<file path="config.mk">
export PLATFORM = asap7
export DESIGN_NAME = mod_vumeter_ballistics
export DESIGN_NICKNAME = d
export VERILOG_FILES = /design/src/rtl/mod_vumeter_ballistics.sv
export SDC_FILE = /design/constraint.sdc
export NUM_CORES = 1
export LEC_CHECK = 0
export ABC_AREA = 1
export CAP_MARGIN = 20
export CORE_ASPECT_RATIO = 1.4
export CORE_UTILIZATION = 57
export CORNER = BC
export DETAILED_ROUTE_END_ITERATION = 8
export DONT_BUFFER_PORTS = 1
export HOLD_SLACK_MARGIN = 5.0
export PLACE_DENSITY = 0.73
export SYNTH_ARGS = -nofsm -noshare
export SYNTH_HDL_FRONTEND = slang
export SYNTH_SLANG_ARGS = --single-unit
export TNS_END_PERCENT = 10
</file>
<file path="constraint.sdc">
# times in ps, capacitances in fF
create_clock -name i_clk -period 380 [get_ports i_clk]
set_input_delay 95 -clock i_clk [delete_from_list [all_inputs] [get_ports i_clk]]
set_output_delay 95 -clock i_clk [all_outputs]
set_load 0.5 [all_outputs]
</file>
<file path="src/rtl/mod_vumeter_ballistics.sv">
`default_nettype none
// ============================================================================
// Module      : mod_vumeter_ballistics
// Description : VU meter ballistics stage. Instant attack, timed linear bar
//               decay and a peak-hold marker that holds and then falls, all
//               paced by a free-running tick prescaler.
// Revision    : 1.0 - initial release
// ============================================================================
module mod_vumeter_ballistics #(
  parameter int QUANTIZATION_COUNT = 16,
  parameter int TICK_DIV           = 1048576,
  parameter int DECAY_TICKS        = 4,
  parameter int HOLD_TICKS         = 24
) (
  input  logic                                  i_clk,
  input  logic                                  i_rst,
  input  logic [QUANTIZATION_COUNT-1:0]         i_led_amps,
  input  logic                                  i_valid,
  output logic [QUANTIZATION_COUNT-1:0]         o_led_bar,
  output logic [QUANTIZATION_COUNT-1:0]         o_peak_led,
  output logic [$clog2(QUANTIZATION_COUNT+1)-1:0] o_level
);

  localparam int LW = $clog2(QUANTIZATION_COUNT + 1);
  localparam int PW = (TICK_DIV > 1) ? $clog2(TICK_DIV) : 1;
  localparam int DW = (DECAY_TICKS > 1) ? $clog2(DECAY_TICKS) : 1;
  localparam int HW = (HOLD_TICKS > 0) ? $clog2(HOLD_TICKS + 1) : 1;

  localparam logic [PW-1:0] PRE_MAX   = PW'(TICK_DIV - 1);
  localparam logic [DW-1:0] DEC_MAX   = DW'(DECAY_TICKS - 1);
  localparam logic [HW-1:0] HOLD_INIT = HW'(HOLD_TICKS);
  localparam logic [LW-1:0] LVL_ONE   = LW'(1);

  typedef enum logic [1:0] {
    IDLE = 2'd0,
    HOLD = 2'd1,
    FALL = 2'd2
  } peak_state_t;

  logic [PW-1:0] prescaler;
  logic          tick;
  logic [LW-1:0] inst;

  logic [LW-1:0] bar_level, bar_next;
  logic [DW-1:0] bar_cnt, bar_cnt_next;

  peak_state_t   state, state_next;
  logic [LW-1:0] peak_level, peak_next;
  logic [HW-1:0] hold_cnt, hold_next;
  logic [DW-1:0] fall_cnt, fall_next;

  logic [QUANTIZATION_COUNT-1:0] bar_vec_next;
  logic [QUANTIZATION_COUNT-1:0] peak_vec_next;

  assign tick    = (prescaler == PRE_MAX);
  assign o_level = bar_level;

  // Instantaneous level: position of the highest set bit, plus one.
  always_comb begin
    inst = '0;
    for (int i = 0; i < QUANTIZATION_COUNT; i++) begin
      if (i_led_amps[i]) begin
        inst = LW'(i + 1);
      end
    end
  end

  // Bar: attack wins over a same-cycle tick; otherwise decay one segment per DECAY_TICKS ticks.
  always_comb begin
    bar_next     = bar_level;
    bar_cnt_next = bar_cnt;
    if (i_valid && (inst >= bar_level)) begin
      bar_next     = inst;
      bar_cnt_next = '0;
    end else if (bar_level == '0) begin
      bar_cnt_next = '0;
    end else if (tick) begin
      if (bar_cnt == DEC_MAX) begin
        bar_next     = bar_level - LVL_ONE;
        bar_cnt_next = '0;
      end else begin
        bar_cnt_next = bar_cnt + DW'(1);
      end
    end
  end

  // Peak FSM next state: capture on qualifying sample, hold, then fall back onto the bar.
  always_comb begin
    state_next = state;
    peak_next  = peak_level;
    hold_next  = hold_cnt;
    fall_next  = fall_cnt;
    if (i_valid && (inst != '0) && (inst >= peak_level)) begin
      peak_next  = inst;
      hold_next  = HOLD_INIT;
      fall_next  = '0;
      state_next = HOLD;
    end else if (tick) begin
      case (state)
        HOLD: begin
          if (hold_cnt != '0) begin
            hold_next = hold_cnt - HW'(1);
          end else begin
            state_next = FALL;
            fall_next  = '0;
          end
        end
        FALL: begin
          if (fall_cnt == DEC_MAX) begin
            fall_next = '0;
            // Landing on the bar: the marker never goes below it.
            if ((peak_level <= bar_level) || ((peak_level - LVL_ONE) <= bar_level)) begin
              peak_next  = bar_level;
              hold_next  = '0;
              state_next = (bar_level == '0) ? IDLE : HOLD;
            end else begin
              peak_next = peak_level - LVL_ONE;
            end
          end else begin
            fall_next = fall_cnt + DW'(1);
          end
        end
        default: begin
          state_next = IDLE;
          peak_next  = '0;
        end
      endcase
    end
  end

  // Output decode of the next levels so the LED vectors are registered alongside the levels.
  for (genvar i = 0; i < QUANTIZATION_COUNT; i++) begin : g_decode
    assign bar_vec_next[i]  = (LW'(i) < bar_next);
    assign peak_vec_next[i] = (peak_next == LW'(i + 1));
  end

  // State registers with asynchronous clear.
  always_ff @(posedge i_clk or posedge i_rst) begin
    if (i_rst) begin
      prescaler  <= '0;
      bar_level  <= '0;
      bar_cnt    <= '0;
      state      <= IDLE;
      peak_level <= '0;
      hold_cnt   <= '0;
      fall_cnt   <= '0;
      o_led_bar  <= '0;
      o_peak_led <= '0;
    end else begin
      prescaler  <= tick ? '0 : (prescaler + PW'(1));
      bar_level  <= bar_next;
      bar_cnt    <= bar_cnt_next;
      state      <= state_next;
      peak_level <= peak_next;
      hold_cnt   <= hold_next;
      fall_cnt   <= fall_next;
      o_led_bar  <= bar_vec_next;
      o_peak_led <= peak_vec_next;
    end
  end

endmodule
`default_nettype wire
</file>
==> results of run 1 <==
cells by family after synthesis:
kind of cell	Yosys count	share of synthesized area, %
AOI/OAI and AO/OA	109	17.7
xor gates and xnor gates	22	5.04
and+or+nand+nor	193	29.0
DFF	72	39.0
other	1	0.0625
buffers and inverters	131	9.19
sequential cells by signal (all words and copies together) (netlist names):
register	cells
o_level	5
hold_cnt	5
state	2
o_peak_led	16
bar_cnt	2
prescaler	20
fall_cnt	2
o_led_bar	15
peak_level	5
power by group:
group | internal, µW | leakage [µW] | switching [µW]
Clock | 77.9 | 0.00120 | 107
Combinational | 296 | 0.0258 | 597
Sequential | 335 | 0.00793 | 67.8
per-stage QoR:
step | setup slack [ps] | instances | cell area (µm²) | power, µW | hold slack [ps]
finish | 35.8 | 705 | 77.0 | 1480 | 36.8
global route | 21.4 | 705 | 77.0 | 1540 | 37.2
CTS | 36.2 | 705 | 77.0 | 1490 | 36.5
detailed placement | 14.9 | 689 | 75.5 | 1310 | 37.9
global placement | 19.2 | 689 | 75.5 | 1300 | 36.9
floorplan | 19.8 | 599 | 73.0 | 1230 | 35.0
routing by layer:
| layer | track usage (%) | vias to the layer above |
|---|---|---|
| M1 | - | 1689 |
| M3 | 20.9 | 164 |
| M7 | 0 | - |
| M2 | 16.1 | 2341 |
| M4 | 2.33 | 57 |
| M6 | 0 | 0 |
| M5 | 3.06 | 0 |
cell usage after synthesis:
| library cell | instances | area [µm²] |
|---|---|---|
| AND2x2 | 14 | 1.22 |
| AND2x4 | 1 | 0.146 |
| AND3x1 | 7 | 0.612 |
| AND4x1 | 1 | 0.102 |
| AO21x1 | 16 | 1.40 |
| AO22x1 | 1 | 0.131 |
| AOI21x1 | 34 | 3.97 |
| AOI221x1 | 1 | 0.204 |
| AOI22x1 | 4 | 0.583 |
| BUFx2 | 8 | 0.583 |
| BUFx3 | 3 | 0.262 |
| DFFASRHQNx1 | 72 | 27.3 |
| INVx1 | 103 | 4.51 |
| INVx2 | 13 | 0.758 |
| INVx3 | 2 | 0.146 |
| INVx4 | 2 | 0.175 |
| NAND2x1 | 61 | 5.34 |
| NAND2x2 | 10 | 1.46 |
| NAND3x1 | 20 | 3.21 |
| NAND3x2 | 2 | 0.583 |
| NOR2x1 | 63 | 5.51 |
| NOR2x2 | 6 | 0.875 |
| NOR3x1 | 4 | 0.642 |
| NOR3x2 | 1 | 0.292 |
| OA21x2 | 7 | 0.714 |
| OAI21x1 | 46 | 5.37 |
| OR3x1 | 1 | 0.0875 |
| OR4x1 | 2 | 0.204 |
| TIEHIx1 | 1 | 0.0437 |
| XNOR2x2 | 2 | 0.321 |
| XOR2x2 | 20 | 3.21 |
cell type report:
class / instances / area share, %
inverter: 120 / 7.27
tie: 72 / 4.09
multi-input combinational: 324 / 47.0
tap: 96 / 3.63
timing repair buffer: 5 / 0.568
sequential: 72 / 35.4
clock buffer: 10 / 1.42
clock inverter: 6 / 0.643
worst min path at each step:
| stage | cells after the start | slack (ps) | end | from |
|---|---|---|---|---|
| 4_1_cts | 0 | 37 | prescaler[0] | prescaler[0] |
| 3_5_place_dp | 0 | 38 | prescaler[0] | prescaler[0] |
| 3_3_place_gp | 0 | 37 | prescaler[0] | prescaler[0] |
| 2_1_floorplan | 0 | 35 | prescaler[0] | prescaler[0] |
| 5_1_grt | 0 | 37 | prescaler[0] | prescaler[0] |
| 6_report | 0 | 37 | prescaler[0] | prescaler[0] |
==> metrics, run 1 <==
status complete, no violations; die width 11.4 µm; CTS Sinks 72; commonest cells after routing, fill and taps aside 102 x INVx1, 72 x DFFASRHQNx1, 72 x TIEHIx1, 63 x NOR2x1, 61 x NAND2x1; initial drt markers 124; Port-buffer cells 0; maximum clock frequency 2.91 GHz; Congestion Overflow GR 0; post-CTS setup buffers 0; slowest CP cell DFFASRHQNx1; Tmin final ~340 ps; maxcap violations 0; WS Path Type register to register; most common cell after layout, fill and taps aside INVx1; Util after Layout 64.0%; die height approximately 15 µm; reg2reg end o_peak_led[7]; M4 WL 64 µm; register area 27.3 µm²; Antenna diodes 0; total CTS buffers 9; Setup crit start kind register; CTS tree built; vias in the first global route 4354; CTS root buf BUFx4; PostCTS Resize Cnt 0; Final Hold Viols 0; r2r setup slk between 30 and 40 ps; post-synthesis sequential area ratio 39.0%; io pins 56; Static Leakage 0.0350 µW; Ys Warns 1; CTS Buffer Depth 2; DRC 0; clk_skew around 3.3 ps; Peak VDD IR 5730 µV; Slew Limit Fails 0; crit end category register; largest net degree at the start of global routing 73; syn avg cell area approximately 0.13 µm²; crit share post-route about nine tenths; first-pass GRT wire length 1.94 mm; Req. time, crit path approximately 410 ps; CP Data Arrival Time between 300 and 400 ps; Worst Tran Pin Value about 170 ps; CP endpoint o_peak_led[7]; wire per inst 1.63 µm; final wirelength 1.15 mm; HPWL Detailed ~940 µm; synthesis-stage register bit count 72; Core ar. 120 µm²; RSZ-0062 raised after global routing false; Stages on worst setup path 14; H-tree depth 3; CTS Hold Bufs 0; post-synthesis cell area 69.9 µm²; M2 Wirelength approximately 360 µm; row count 48; Buf/Inv on CP 1; critical path's top delay family simple AND/OR/NAND/NOR gates; R2R cell count 14; via count around 4300; GRT Total Usage under 10%; RR Startpoint prescaler[0]; final setup TNS 0 ps; clk slew on worst S/H paths roughly 18 ps; Top Layer Used M5; Mapped Cells 528; later-pin clock latency in the skew report 47 ps; Antenna Nets Post-Route 0; TritonRoute pass-1 iters 4; crit path from prescaler[0]; Yosys cell types 31; footprint of the multi-input gates 36.2 µm²; type of the worst min-delay path register to register; CP max FO 6; vias per cell 6.03; Slew headroom 48.1%; Starting Density 58.1%; Fill cells roughly 650; crit path cell chain NOR2x1 > NAND3x1 > NOR3x1 > NAND3x1 > NOR3x2 > AND2x4 > NAND2x1 > AND2x2 > AOI21x1 > NAND2x1 > OAI21x1 > INVx2 > NAND2x2 > NOR2x1; Critical Path Max Stage Delay 50 ps; share of cells above drive strength 1 16.7%; PD cells 19200 mW/mm²; Area Growth Syn to Fin 10.2%; Die ar. 172 µm²; M3 routed WL 669 µm; nets@finish 623; final setup vio count 0; GPL Wtd Cong 0.565
Power figures use the tool's default switching activity.
==> inputs of run 2 (changes only) <==
--- a/config.mk
+++ b/config.mk
@@ -8,6 +8,7 @@
 export ABC_AREA = 1
 export CAP_MARGIN = 20
 export CORE_ASPECT_RATIO = 1.4
+export CORE_MARGIN = 2.5
 export CORE_UTILIZATION = 57
 export CORNER = BC
 export DETAILED_ROUTE_END_ITERATION = 8
==> run 2 against run 1 <==
Die area increased by 52%. Register-to-register slack improved by 2 ps. Critical path depth decreased by 1. Critical path type unchanged. Setup slack improved by 1.5 ps. Largest power group unchanged. Clock skew about the same. Largest cell class unchanged.
==> metrics, run 2 (same netlist as run 1, synthesis figures left out) <==
CP max FO 6; maximum clock frequency 2.92 GHz; most common cell after layout, fill and taps aside INVx1; final setup TNS 0 ps; final wirelength 1.22 mm; Area Growth Syn to Fin 10.3%; Final Hold Viols 0; PD cells 19300 mW/mm²; CTS Sinks about 70; worst hold stages 0; sw power between 700 and 800 µW; Top cell by count, worst path NAND3x1; GPL Wtd Cong 0.555; Fill cells 661; Util after Layout 65.4%; CTS Hold Bufs 0; Logic pwr share around 60%; row count 47; Req. time, crit path 414 ps; crit end category register; HPWL Detailed 1.00 mm; Port-buffer cells 0; via count between 4000 and 5000; Critical Path Max Stage Delay around 50 ps; Core ar. approximately 120 µm²; maxcap violations 0; vias per cell 6.07; Peak VDD IR 5950 µV; commonest cells after routing, fill and taps aside 102 x INVx1, 72 x DFFASRHQNx1, 72 x TIEHIx1, 63 x NOR2x1, 61 x NAND2x1; Post-Layout Cell Count between 700 and 800; post-CTS setup buffers 0; die height 18.1 µm; pre-CTS setup slack 15.9 ps; nets@finish 622; first-pass GRT wire length 2.02 mm; hold worst-path end prescaler[0]; later-pin clock latency in the skew report 48 ps; CTS tree built; sw frac 52.8%; WS Path Type register to register; die width 14.4 µm; wire per inst 1.73 µm; Slew headroom between 20% and 30%; CTS root buf BUFx4; share of cells above drive strength 1 16.6%; RR Startpoint prescaler[0]; critical path's top delay family simple AND/OR/NAND/NOR gates; slowest CP cell DFFASRHQNx1; Antenna diodes 0; Top reg by flops prescaler; Die ar. 260 µm²; CP Data Arrival Time around 380 ps; initial drt markers 60; GRT Total Usage 5.90%; hold_sp prescaler[0]; PostCTS Resize Cnt 0; R2R cell count 13; CTS Buffer Depth 2; RSZ-0062 raised after global routing false; status complete, no violations; clk_skew 3.29 ps; Clock Power Share 12.6%; Worst Tran Pin Value 225 ps; total CTS buffers 9; r2r setup slk between 30 and 40 ps; largest net degree at the start of global routing 73; biggest regs prescaler (20), o_peak_led (16), o_led_bar (15); crit path cell chain NOR2x1 > NAND3x1 > NOR3x1 > NAND3x1 > NOR3x2 > AND2x4 > NAND2x1 > INVx1 > AOI21x1 > INVx1 > OAI21x1 > NAND3x1 > NOR2x1; TritonRoute pass-1 iters 4; H-tree depth 3; vias in the first global route 4178; Seq pwr share 27.1%; Setup crit start kind register; Pint 701 µW; reg2reg end o_peak_led[13]; Antenna Nets Post-Route 0; max reg flops 20; Congestion Overflow GR 0; Starting Density 59.3%; final setup vio count 0; Tmin final 343 ps; DRC 0; io pins 56; crit share post-route 90.2%; Placed Instances 686; Slew Limit Fails 0; type of the worst min-delay path register to register; clk slew on worst S/H paths 19 ps; Static Leakage 0.0349 µW; Buf/Inv on CP 2; setup ws final between 30 and 40 ps; Power Total 1490 µW
run 2: worst max-delay path by stage:
stage	depth (start not counted)	to	startpoint
floorplan	14	o_peak_led[0]	i_led_amps[9]
global placement	17	o_led_bar[1]	i_led_amps[11]
detailed placement	18	o_led_bar[10]	i_led_amps[11]
CTS	13	o_peak_led[13]	prescaler[0]
global route	13	o_peak_led[13]	prescaler[0]
finish	13	o_peak_led[13]	prescaler[0]
run 2: worst register-to-register path, delay by kind of cell (launching register included):
kind / cells / stage delay (ps)
buf+inv: 2 / 28
simple gates: 9 / 209
compound gates: 2 / 41
flops: 1 / 50
run 2: power groups by stage:
| stage | combinational [µW] | sequential (µW) | clock, µW |
|---|---|---|---|
| floorplan | 846 | 380 | 0 |
| CTS | 900 | 404 | 190 |
| global route | 940 | 408 | 200 |
| global placement | 893 | 410 | 0 |
| detailed placement | 897 | 410 | 0 |
| finish | 896 | 403 | 187 |
run 2: area by class of cell:
| cell class | instances | area [µm²] | area share [%] |
|---|---|---|---|
| repair buffers | 4 | 0.350 | 0.454 |
| inverters | 120 | 5.60 | 7.26 |
| well taps | 94 | 2.74 | 3.55 |
| multi-input cells | 324 | 36.2 | 46.9 |
| clock inverters | 7 | 0.889 | 1.15 |
| clock buffers | 9 | 0.919 | 1.19 |
| tie cells | 72 | 3.15 | 4.08 |
| flip-flops and latches | 72 | 27.3 | 35.4 |
run 2: metrics by stage:
stage | hold WS (ps) | cell area (µm²)
2_1_floorplan | 35.0 | 73.0
3_3_place_gp | 36.5 | 75.3
3_5_place_dp | 37.0 | 75.3
4_1_cts | 35.9 | 77.1
5_1_grt | 37.2 | 77.1
6_report | 36.6 | 77.1
run 2: per-layer routing:
metal | vias to the layer above | global-route usage (%) | wire length [µm]
M5 | 0 | 2.05 | 64
M7 | - | 0 | 0
M2 | 2357 | 10.4 | 383
M1 | 1688 | - | -
M6 | 0 | 0 | 0
M4 | 61 | 1.98 | 66
M3 | 155 | 13.9 | 701
==> inputs of run 3 (changes only) <==
--- a/config.mk
+++ b/config.mk
@@ -7,7 +7,6 @@
 export LEC_CHECK = 0
 export ABC_AREA = 1
 export CAP_MARGIN = 20
-export CORE_ASPECT_RATIO = 1.4
 export CORE_MARGIN = 2.5
 export CORE_UTILIZATION = 57
 export CORNER = BC
==> run 3 against run 2 <==
Sequential cell count stayed put. Die area decreased by 0.59%. Sequential share of layout area down 0.093 points. Final cell count shrank 1.6%. Power is 3.0% higher. Critical path type unchanged. Critical endpoint is now o_peak_led[12].
==> metrics, run 3 (same netlist as run 1, synthesis figures left out) <==
R2R cell count 13; setup ws final 36.6 ps; sw frac 51.1%; hold_sp prescaler[0]; Antenna Nets Post-Route 0; biggest regs prescaler (20), o_peak_led (16), o_led_bar (15); H-tree depth 3; Pint roughly 750 µW; initial drt markers 64; PostCTS Resize Cnt 0; max reg flops 20; final wirelength around 1.2 mm; Static Leakage 0.0355 µW; Fill cells 664; Util after Layout between 60% and 70%; Placed Instances around 680; io pins 56; later-pin clock latency in the skew report 47 ps; Seq pwr share 26.4%; maxcap violations 0; GPL Wtd Cong about 0.56; Die ar. 258 µm²; Congestion Overflow GR 0; sw power 781 µW; CTS tree built; M3 routed WL 661 µm; hold worst-path end prescaler[0]; post-CTS setup buffers 0; Req. time, crit path 413 ps; Tmin final 343 ps; pre-CTS setup slack about 16 ps; Antenna diodes 0; die height about 16 µm; Peak VDD IR about 11000 µV; clk slew on worst S/H paths 18 ps; worst hold stages 0; type of the worst min-delay path register to register; crit end category register; via count 4323; CTS root buf BUFx4; vias per cell around 6.3; Final Hold Viols 0; Core ar. 119 µm²; TritonRoute pass-1 iters 3; wire per inst 1.78 µm; Post-Layout Cell Count 691; final setup TNS 0 ps; first-pass GRT wire length 2.00 mm; Slew headroom 23.1%; M4 WL 88 µm; Area Growth Syn to Fin 10.5%; CP max FO 6; maximum clock frequency 2.91 GHz; Starting Density between 50% and 60%; PD cells 19800 mW/mm²; Port-buffer cells 0; total CTS buffers 9; RR Startpoint prescaler[0]; CTS Buffer Depth 2; row count 40; crit share post-route 90.4%; share of cells above drive strength 1 between 10% and 20%; nets@finish 625; largest net degree at the start of global routing 73; die width 16.1 µm; WS Path Type register to register; CTS Hold Bufs 0; r2r setup slk approximately 37 ps; Slew Limit Fails 0; Power Total 1530 µW; Top reg by flops prescaler; RSZ-0062 raised after global routing false; Logic pwr share 59.2%; reg2reg end o_peak_led[12]; final setup vio count 0; M2 Wirelength around 420 µm; CTS Sinks just over 70; CP Data Arrival Time 377 ps; HPWL Detailed 994 µm; Clock Power Share 14.4%; clk_skew 3.27 ps; GRT Total Usage under 10%; vias in the first global route between 4000 and 5000; Worst Tran Pin Value 246 ps; commonest cells after routing, fill and taps aside 102 x INVx1, 72 x DFFASRHQNx1, 72 x TIEHIx1, 63 x NOR2x1, 61 x NAND2x1; Setup crit start kind register; status complete, no violations; DRC 0; most common cell after layout, fill and taps aside INVx1
==> run 3: cell count changes in the layout (fill, tap and decap cells not counted) <==
cell          before  now
BUFx12             0    2
CKINVDCx5p33       0    1
BUFx3              4    7
INVx4              3    4
INVx3              4    2
BUFx8              0    1
CKINVDCx6p67       1    0
INVx5              3    1
==> run 3: how the worst max path moves through the flow <==
stage | from | end | slack, ps | cells after the start
after floorplan | i_led_amps[9] | o_peak_led[0] | 20 | 14
after global placement | i_led_amps[11] | o_led_bar[10] | 22 | 18
after detailed placement | i_led_amps[11] | o_led_bar[10] | 16 | 18
after CTS | prescaler[0] | o_peak_led[12] | 39 | 13
after global routing | prescaler[0] | o_peak_led[13] | 26 | 13
final | prescaler[0] | o_peak_led[12] | 37 | 13
==> run 3: power groups by stage <==
stage | Combinational (µW) | Clock, µW | Sequential [µW]
2_1_floorplan | 846 | 0 | 380
3_3_place_gp | 900 | 0 | 409
6_report | 906 | 221 | 404
5_1_grt | 951 | 234 | 408
4_1_cts | 910 | 225 | 403
3_5_place_dp | 907 | 0 | 410
==> run 3: per-stage QoR <==
stage | hold WS, ps | area [µm²]
6_report | 36.1 | 77.3
5_1_grt | 36.6 | 77.3
4_1_cts | 36.0 | 77.3
3_5_place_dp | 37.0 | 75.2
3_3_place_gp | 36.9 | 75.2
2_1_floorplan | 35.0 | 73.0
==> run 3: layer usage <==
| layer | share of wire, % | vias up | GRT usage (%) |
|---|---|---|---|
| M1 | - | 1693 | - |
| M6 | 0 | 0 | 0 |
| M4 | 7.2 | 54 | 1.85 |
| M3 | 54 | 172 | 13.0 |
| M5 | 4.6 | 0 | 1.99 |
| M7 | 0 | - | 0 |
| M2 | 34 | 2404 | 11.2 |
==> run 3: final cells by class <==
type	count	area, µm²	area share (%)
tie cells	72	3.15	4.07
well taps	80	2.33	3.02
inverters	120	5.60	7.24
multi-input cells	324	36.2	46.8
clock inverters	4	0.598	0.773
flip-flops and latches	72	27.3	35.3
clock buffers	12	1.56	2.02
repair buffers	7	0.612	0.792
==> run 3: worst max-delay path, stage by stage, from the launching register on <==
cell and delay [ps]:
DFFASRHQNx1 50, NOR2x1 20, NAND3x1 22, NOR3x1 25
NAND3x1 32, NOR3x2 24, AND2x4 25, NAND2x1 17
INVx1 20, AOI21x1 11, INVx1 8, OAI21x1 31
NAND3x1 25, NOR2x1 11
